<file path="src/rtl/id_ex_alu_issue_pkg.sv">
// Shared ALU control encodings, ALUOp values and R-type funct codes
// for the ID/EX issue stage.
package id_ex_alu_issue_pkg;

    typedef enum logic [3:0] {
        ALU_AND = 4'b0000,
        ALU_OR  = 4'b0001,
        ALU_ADD = 4'b0010,
        ALU_SUB = 4'b0110,
        ALU_SLT = 4'b0111,
        ALU_NOR = 4'b1100,
        ALU_SLL = 4'b1111
    } alu_ctrl_e;

    typedef enum logic [1:0] {
        OP_ADD   = 2'b00,
        OP_SUB   = 2'b01,
        OP_RTYPE = 2'b10,
        OP_OR    = 2'b11
    } alu_op_e;

    localparam logic [5:0] FUNCT_SLL  = 6'b000000;
    localparam logic [5:0] FUNCT_ADD  = 6'b100000;
    localparam logic [5:0] FUNCT_ADDU = 6'b100001;
    localparam logic [5:0] FUNCT_SUB  = 6'b100010;
    localparam logic [5:0] FUNCT_SUBU = 6'b100011;
    localparam logic [5:0] FUNCT_AND  = 6'b100100;
    localparam logic [5:0] FUNCT_OR   = 6'b100101;
    localparam logic [5:0] FUNCT_NOR  = 6'b100111;
    localparam logic [5:0] FUNCT_SLT  = 6'b101010;

endpackage

</file>
<file path="src/rtl/id_ex_alu_issue_if.sv">
// EX-stage issue bundle: ALU operands/control plus the registered EX
// bookkeeping. The issue stage drives it (master), the EX stage reads it (slave).
interface id_ex_alu_issue_if #(
    parameter int WIDTH = 32
);
    logic [3:0]       alu_control;
    logic [4:0]       alu_shamt;
    logic [WIDTH-1:0] alu_a;
    logic [WIDTH-1:0] alu_b;
    logic [WIDTH-1:0] ex_store_data;
    logic             ex_valid;
    logic [4:0]       ex_dest;
    logic             ex_reg_write;
    logic             ex_ovf_en;
    logic             ex_illegal;

    modport master (
        output alu_control, alu_shamt, alu_a, alu_b, ex_store_data,
               ex_valid, ex_dest, ex_reg_write, ex_ovf_en, ex_illegal
    );

    modport slave (
        input alu_control, alu_shamt, alu_a, alu_b, ex_store_data,
              ex_valid, ex_dest, ex_reg_write, ex_ovf_en, ex_illegal
    );
endinterface

</file>
<file path="src/rtl/id_ex_alu_issue_alu_ctrl_decode.sv">
// Combinational ALUOp/funct decode into ALU control code, shift amount,
// overflow-trap enable and illegal-funct flag.
module alu_ctrl_decode
    import id_ex_alu_issue_pkg::*;
(
    input  logic [1:0] alu_op,
    input  logic [5:0] funct,
    input  logic [4:0] shamt,
    output alu_ctrl_e  ctrl,
    output logic [4:0] alu_shamt,
    output logic       ovf_en,
    output logic       illegal
);

    always_comb begin
        ctrl      = ALU_ADD;
        alu_shamt = '0;
        ovf_en    = 1'b0;
        illegal   = 1'b0;
        case (alu_op_e'(alu_op))
            OP_ADD: ctrl = ALU_ADD;
            OP_SUB: ctrl = ALU_SUB;
            OP_OR:  ctrl = ALU_OR;
            OP_RTYPE: begin
                case (funct)
                    FUNCT_ADD:  begin ctrl = ALU_ADD; ovf_en = 1'b1; end
                    FUNCT_ADDU: ctrl = ALU_ADD;
                    FUNCT_SUB:  begin ctrl = ALU_SUB; ovf_en = 1'b1; end
                    FUNCT_SUBU: ctrl = ALU_SUB;
                    FUNCT_AND:  ctrl = ALU_AND;
                    FUNCT_OR:   ctrl = ALU_OR;
                    FUNCT_NOR:  ctrl = ALU_NOR;
                    FUNCT_SLT:  ctrl = ALU_SLT;
                    FUNCT_SLL:  begin ctrl = ALU_SLL; alu_shamt = shamt; end
                    default:    begin ctrl = ALU_AND; illegal = 1'b1; end
                endcase
            end
        endcase
    end

endmodule

</file>
<file path="src/rtl/id_ex_alu_issue.sv">
// ID/EX pipeline register with stall/flush, ALU control decode and
// EX/MEM, MEM/WB operand forwarding onto the ALU issue bundle.
module id_ex_alu_issue
    import id_ex_alu_issue_pkg::*;
#(
    parameter int WIDTH = 32
) (
    input  logic             clk,
    input  logic             rst,
    input  logic             stall,
    input  logic             flush,
    input  logic             id_valid,
    input  logic [1:0]       id_alu_op,
    input  logic [5:0]       id_funct,
    input  logic [4:0]       id_shamt,
    input  logic             id_alu_src,
    input  logic [WIDTH-1:0] id_rs_data,
    input  logic [WIDTH-1:0] id_rt_data,
    input  logic [WIDTH-1:0] id_imm,
    input  logic [4:0]       id_rs,
    input  logic [4:0]       id_rt,
    input  logic [4:0]       id_dest,
    input  logic             id_reg_write,
    input  logic             exmem_reg_write,
    input  logic [4:0]       exmem_dest,
    input  logic [WIDTH-1:0] exmem_result,
    input  logic             memwb_reg_write,
    input  logic [4:0]       memwb_dest,
    input  logic [WIDTH-1:0] memwb_result,
    id_ex_alu_issue_if.master alu
);

    typedef struct packed {
        logic             valid;
        logic             reg_write;
        alu_ctrl_e        ctrl;
        logic [4:0]       shamt;
        logic             ovf_en;
        logic             illegal;
        logic             alu_src;
        logic [WIDTH-1:0] rs_data;
        logic [WIDTH-1:0] rt_data;
        logic [WIDTH-1:0] imm;
        logic [4:0]       rs;
        logic [4:0]       rt;
        logic [4:0]       dest;
    } idex_t;

    localparam idex_t BUBBLE = '{ctrl: ALU_ADD, default: '0};

    alu_ctrl_e        dec_ctrl;
    logic [4:0]       dec_shamt;
    logic             dec_ovf_en;
    logic             dec_illegal;
    idex_t            q;
    idex_t            d;
    logic [WIDTH-1:0] fwd_rs;
    logic [WIDTH-1:0] fwd_rt;

    alu_ctrl_decode u_decode (
        .alu_op    (id_alu_op),
        .funct     (id_funct),
        .shamt     (id_shamt),
        .ctrl      (dec_ctrl),
        .alu_shamt (dec_shamt),
        .ovf_en    (dec_ovf_en),
        .illegal   (dec_illegal)
    );

    always_comb begin
        d = BUBBLE;
        if (id_valid && !flush) begin
            d.valid     = 1'b1;
            d.reg_write = id_reg_write & ~dec_illegal;
            d.ctrl      = dec_ctrl;
            d.shamt     = dec_shamt;
            d.ovf_en    = dec_ovf_en;
            d.illegal   = dec_illegal;
            d.alu_src   = id_alu_src;
            d.rs_data   = id_rs_data;
            d.rt_data   = id_rt_data;
            d.imm       = id_imm;
            d.rs        = id_rs;
            d.rt        = id_rt;
            d.dest      = id_dest;
        end
    end

    // Flush overrides stall: the register is enabled whenever flush is high.
    always_ff @(posedge clk or posedge rst) begin
        if (rst) begin
            q <= BUBBLE;
        end else if (flush || !stall) begin
            q <= d;
        end
    end

    // Forwarding watches the live EX/MEM and MEM/WB ports, so it tracks them during stalls.
    always_comb begin
        fwd_rs = q.rs_data;
        fwd_rt = q.rt_data;
        if (q.rs != '0) begin
            if (exmem_reg_write && exmem_dest == q.rs) fwd_rs = exmem_result;
            else if (memwb_reg_write && memwb_dest == q.rs) fwd_rs = memwb_result;
        end
        if (q.rt != '0) begin
            if (exmem_reg_write && exmem_dest == q.rt) fwd_rt = exmem_result;
            else if (memwb_reg_write && memwb_dest == q.rt) fwd_rt = memwb_result;
        end
    end

    assign alu.alu_control   = q.ctrl;
    assign alu.alu_shamt     = q.shamt;
    assign alu.alu_a         = fwd_rs;
    assign alu.alu_b         = q.alu_src ? q.imm : fwd_rt;
    assign alu.ex_store_data = fwd_rt;
    assign alu.ex_valid      = q.valid;
    assign alu.ex_dest       = q.dest;
    assign alu.ex_reg_write  = q.reg_write;
    assign alu.ex_ovf_en     = q.ovf_en;
    assign alu.ex_illegal    = q.illegal;

endmodule

</file>
<file path="src/flat_wrapper.sv">
// flat-port wrapper written by rule: the top's interface ports become plain ports
module id_ex_alu_issue_flat import id_ex_alu_issue_pkg::*;
#(
    parameter int WIDTH = 32
)
  (clk, rst, stall, flush, id_valid, id_alu_op, id_funct, id_shamt, id_alu_src, id_rs_data, id_rt_data, id_imm, id_rs, id_rt, id_dest, id_reg_write, exmem_reg_write, exmem_dest, exmem_result, memwb_reg_write, memwb_dest, memwb_result, alu_alu_control, alu_alu_shamt, alu_alu_a, alu_alu_b, alu_ex_store_data, alu_ex_valid, alu_ex_dest, alu_ex_reg_write, alu_ex_ovf_en, alu_ex_illegal);
  id_ex_alu_issue_if #(.WIDTH(WIDTH)) alu_i ();
  input  logic clk;
  input  logic rst;
  input  logic stall;
  input  logic flush;
  input  logic id_valid;
  input  logic [1:0] id_alu_op;
  input  logic [5:0] id_funct;
  input  logic [4:0] id_shamt;
  input  logic id_alu_src;
  input  logic [WIDTH-1:0] id_rs_data;
  input  logic [WIDTH-1:0] id_rt_data;
  input  logic [WIDTH-1:0] id_imm;
  input  logic [4:0] id_rs;
  input  logic [4:0] id_rt;
  input  logic [4:0] id_dest;
  input  logic id_reg_write;
  input  logic exmem_reg_write;
  input  logic [4:0] exmem_dest;
  input  logic [WIDTH-1:0] exmem_result;
  input  logic memwb_reg_write;
  input  logic [4:0] memwb_dest;
  input  logic [WIDTH-1:0] memwb_result;
  output wire logic [$bits(alu_i.alu_control)-1:0] alu_alu_control;
  output wire logic [$bits(alu_i.alu_shamt)-1:0] alu_alu_shamt;
  output wire logic [$bits(alu_i.alu_a)-1:0] alu_alu_a;
  output wire logic [$bits(alu_i.alu_b)-1:0] alu_alu_b;
  output wire logic [$bits(alu_i.ex_store_data)-1:0] alu_ex_store_data;
  output wire logic [$bits(alu_i.ex_valid)-1:0] alu_ex_valid;
  output wire logic [$bits(alu_i.ex_dest)-1:0] alu_ex_dest;
  output wire logic [$bits(alu_i.ex_reg_write)-1:0] alu_ex_reg_write;
  output wire logic [$bits(alu_i.ex_ovf_en)-1:0] alu_ex_ovf_en;
  output wire logic [$bits(alu_i.ex_illegal)-1:0] alu_ex_illegal;
  assign alu_alu_control = alu_i.alu_control;
  assign alu_alu_shamt = alu_i.alu_shamt;
  assign alu_alu_a = alu_i.alu_a;
  assign alu_alu_b = alu_i.alu_b;
  assign alu_ex_store_data = alu_i.ex_store_data;
  assign alu_ex_valid = alu_i.ex_valid;
  assign alu_ex_dest = alu_i.ex_dest;
  assign alu_ex_reg_write = alu_i.ex_reg_write;
  assign alu_ex_ovf_en = alu_i.ex_ovf_en;
  assign alu_ex_illegal = alu_i.ex_illegal;
  id_ex_alu_issue #(.WIDTH(WIDTH)) u_core (.clk(clk), .rst(rst), .stall(stall), .flush(flush), .id_valid(id_valid), .id_alu_op(id_alu_op), .id_funct(id_funct), .id_shamt(id_shamt), .id_alu_src(id_alu_src), .id_rs_data(id_rs_data), .id_rt_data(id_rt_data), .id_imm(id_imm), .id_rs(id_rs), .id_rt(id_rt), .id_dest(id_dest), .id_reg_write(id_reg_write), .exmem_reg_write(exmem_reg_write), .exmem_dest(exmem_dest), .exmem_result(exmem_result), .memwb_reg_write(memwb_reg_write), .memwb_dest(memwb_dest), .memwb_result(memwb_result), .alu(alu_i));
endmodule
</file>
<file path="config.mk">
export PLATFORM = asap7
export DESIGN_NAME = id_ex_alu_issue_flat
export DESIGN_NICKNAME = d
export VERILOG_FILES = /design/src/rtl/id_ex_alu_issue_pkg.sv /design/src/rtl/id_ex_alu_issue_if.sv /design/src/rtl/id_ex_alu_issue_alu_ctrl_decode.sv /design/src/rtl/id_ex_alu_issue.sv /design/src/flat_wrapper.sv
export SDC_FILE = /design/constraint.sdc
export NUM_CORES = 1
export LEC_CHECK = 0
export BUFFER_PORTS_ARGS = -buffer_cell BUFx3_ASAP7_75t_R
export CELL_PAD_IN_SITES_DETAIL_PLACEMENT = 2
export CELL_PAD_IN_SITES_GLOBAL_PLACEMENT = 2
export CORE_ASPECT_RATIO = 0.6
export CORE_MARGIN = 1
export CORE_UTILIZATION = 35
export CORNER = BC
export CTS_CLUSTER_SIZE = 16
export DETAILED_ROUTE_END_ITERATION = 6
export GPL_TIMING_DRIVEN = 0
export PLACE_DENSITY_LB_ADDON = 0.1
export SYNTH_ARGS = -nofsm -noshare
export SYNTH_HDL_FRONTEND = slang
export SYNTH_HIERARCHICAL = 1
export SYNTH_MINIMUM_KEEP_SIZE = 0
export SYNTH_SLANG_ARGS = --single-unit
</file>
<file path="constraint.sdc">
# times in ps, capacitances in fF
create_clock -name clk -period 510 [get_ports clk]
set_input_delay 51 -clock clk [delete_from_list [all_inputs] [get_ports clk]]
set_output_delay 51 -clock clk [all_outputs]
set_load 5 [all_outputs]
</file>
==> impl_metrics.json <==
{
  "status": "completed",
  "critPathMaxStageDelay_ps": 52,
  "critical_path.most_common_cell": "BUFx3_ASAP7_75t_R",
  "fin_cells": 1422,
  "synthesis.yosys.warnings": 34,
  "maximum_number_of_pins_on_one_net_before_global_route_repair": 50,
  "clkTransAtPathRegs_ps": 11,
  "wire_length_of_the_first_global_routing_pass_mm": 6.74,
  "number_of_buffers_added_on_ports": 318,
  "drt_pre_antenna_iters": 4,
  "cp.arrival_ps": 315,
  "worst_pin_slew_ps": 122,
  "cts_htree_levels": 4,
  "core_sq_um": 323,
  "design.final.nets": 1514,
  "placement_row_count": 51,
  "tritoncts": "built",
  "post-route-drc-count": 0,
  "static-leakage-power_nw": 90.8,
  "ant_nets": 0,
  "finalCritPeriodShare_pct": 71.7,
  "post-cts-setup-buffers": 0,
  "fill_cells": 2185,
  "critical_path_class": "flop to primary output",
  "holdBufCountCts": 35,
  "layout_commonest_cell": "BUFx3_ASAP7_75t_R",
  "relSlewSlack_pct": 62.0,
  "cts_max_path_buffers": 2,
  "final.setup.tns_ps": 0,
  "power_density_nw_per_um2": 6470,
  "detailed_place_hpwl_mm": 3.64,
  "seq_area_frac_synth_pct": 40.8,
  "post_route_cells_drive_above_1_share_pct": 48.8,
  "dr.first_iter.drc_count": 344,
  "library_cell_contributing_the_largest_single_delay_on_the_critical_path": "DFFASRHQNx1_ASAP7_75t_R",
  "worst_ep_required_time_ps": 459,
  "yosys.cell_types.count": 34,
  "setup_violations": 0,
  "timing.max_cap.violations": 0,
  "start_util_pct": 36.0,
  "synth.cell_area_sq_um": 116,
  "worstPathMaxFanout": 10,
  "ys_ff_latch": 125,
  "vias": 11627,
  "most-common-layout-cells": "BUFx3_ASAP7_75t_R, AO32x1_ASAP7_75t_R, BUFx2_ASAP7_75t_R, INVx1_ASAP7_75t_R",
  "final-hold-violation-count": 0,
  "detail_route.wirelength_mm": 4.70,
  "die_extent_in_y_um": 16.1,
  "hold_crit_path_type": "primary input to flop",
  "numPlacedInstances": 1344,
  "groute.usage.overall_pct": 13.6,
  "cpLargestDelayFamily": "compound AO/OA/AOI/OAI gates",
  "postSynthAreaPerCell_sq_um": 0.145,
  "setup_repair_after_global_routing_missed_its_margin": "no",
  "critical_path.startpoint_type": "flop",
  "postCtsResizedCells": 0,
  "detail_route.wl_per_cell_um": 3.30,
  "power.ir.vdd_worst_uv": 3180,
  "r2r_setup_slack_ps": 350,
  "fp.dieW_um": 25.5,
  "timing.final.max_slew_violations": 0,
  "cp_num_buf_inv": 2,
  "inserted_clock_buffers": 17,
  "cts_root_buf": "BUFx8_ASAP7_75t_R",
  "min_period_ps": 366,
  "gp_congestion": 0.600,
  "n_antenna_cell": 0,
  "crit_chain": "XOR2x2 > AND4x2 > AND2x2 > OAI21x1 > BUFx3 > AO222x2 > BUFx3",
  "postSynthCellCount": 798,
  "areaGrowthSynthToFinish_pct": 40.7,
  "critical_path.endpoint_type": "primary output",
  "fmax_mhz": 2730,
  "insertion_delay_ps": 59,
  "grt_total_ovfl": 0,
  "route.detailed.vias_per_inst": 8.18,
  "floorplan.io_pins": 321,
  "die_area_sq_um": 411,
  "clock_sink_count": 125,
  "number_of_global_route_vias_before_repair": 10906,
  "finalClockSkew_ps": 0
}
synthesized netlist by cell type, drive strengths merged:
master,n,area share [%]
AND2,45,3.4
AND3,35,2.6
AND4,8,0.74
AND5,2,0.35
AO21,4,0.31
AO22,64,7.2
AO222,32,4.8
AO31,32,6.4
AO32,155,16
AOI21,1,0.10
AOI211,1,0.15
AOI22,2,0.25
BUF,102,6.5
DFFASRHQN,125,41
INV,141,5.3
NAND2,4,0.30
NOR2,1,0.13
OA21,4,0.35
OA211,5,0.50
OA22,1,0.13
OAI21,6,0.60
OR2,2,0.15
OR3,3,0.24
OR4,2,0.18
OR5,2,0.20
TIEHI,1,0.038
XNOR2,4,0.55
XOR2,14,2.0
final timing paths:
path	startpoint	to	depth (start not counted)
worst max-delay path	u_core/q[8]	alu_alu_b[16]	7
worst min-delay path	id_imm[12]	u_core/q[27]	2
worst max register to register	u_core/q[111]	u_core/q[111]	3
worst min register to register	u_core/alu.alu_control[1]	u_core/alu.alu_control[1]	1
max in group asynchronous	rst	u_core/q[76]	3
min in group asynchronous	rst	u_core/alu.ex_valid	2
where the power goes:
part	leakage (nW)	switching [W]	internal, W	total [W]
sequential	12.9	0.00000574	0.000240	0.000246
clock	6.82	0.000201	0.000354	0.000555
combinational	71.1	0.000139	0.000117	0.000256
per-layer routing:
metal  track usage (%)  routed length [um]  up-vias
M1                   -                   -     3936
M2                31.8                1800     6477
M3                24.5                2040      961
M4                5.22                 547      251
M5                5.72                 311        2
M6                   0                   0        0
M7                   0                   0        -
state kept, by name, indices dropped and copies added, names as in the netlist:
| name | flops |
|---|---|
| u_core/alu.ex_ovf_en | 1 |
| u_core/alu.ex_dest | 5 |
| u_core/q | 107 |
| u_core/alu.alu_control | 4 |
| u_core/alu.ex_reg_write | 1 |
| u_core/alu.ex_valid | 1 |
| u_core/alu.alu_shamt | 5 |
| u_core/alu.ex_illegal | 1 |
through the flow:
stage               utilization [%]  hold WS (ps)  cell area [sq um]  setup slack (ps)  power [W]
finish                         50.6          2.93                163               144    0.00106
floorplan                         -          37.1                121               133   0.000390
global route                   50.6        0.0712                163               138    0.00108
global placement               47.2          38.4                152              45.9   0.000492
detailed placement             47.4          38.6                153               202   0.000495
CTS                            50.4         0.142                163               146    0.00105
cell type report:
cell class | count | area (sq um) | share of cell area (%)
clock buffers | 21 | 6.08 | 3.72
well taps | 102 | 2.97 | 1.82
tie cells | 125 | 5.47 | 3.35
multi-input cells | 429 | 54.9 | 33.6
repair buffers | 366 | 31.8 | 19.5
flip-flops and latches | 125 | 47.4 | 29.0
clock inverters | 11 | 0.962 | 0.589
inverters | 141 | 6.20 | 3.79
plain buffers | 102 | 7.57 | 4.63
cell families after synthesis:
kind of cell           share of synthesized area, %
AO/OA/AOI/OAI                                  36.5
buffers and inverters                          11.8
flip-flops                                     40.8
AND/OR/NAND/NOR                                8.32
XOR/XNOR                                       2.52
other                                        0.0377
Power figures use the tool's default switching activity.
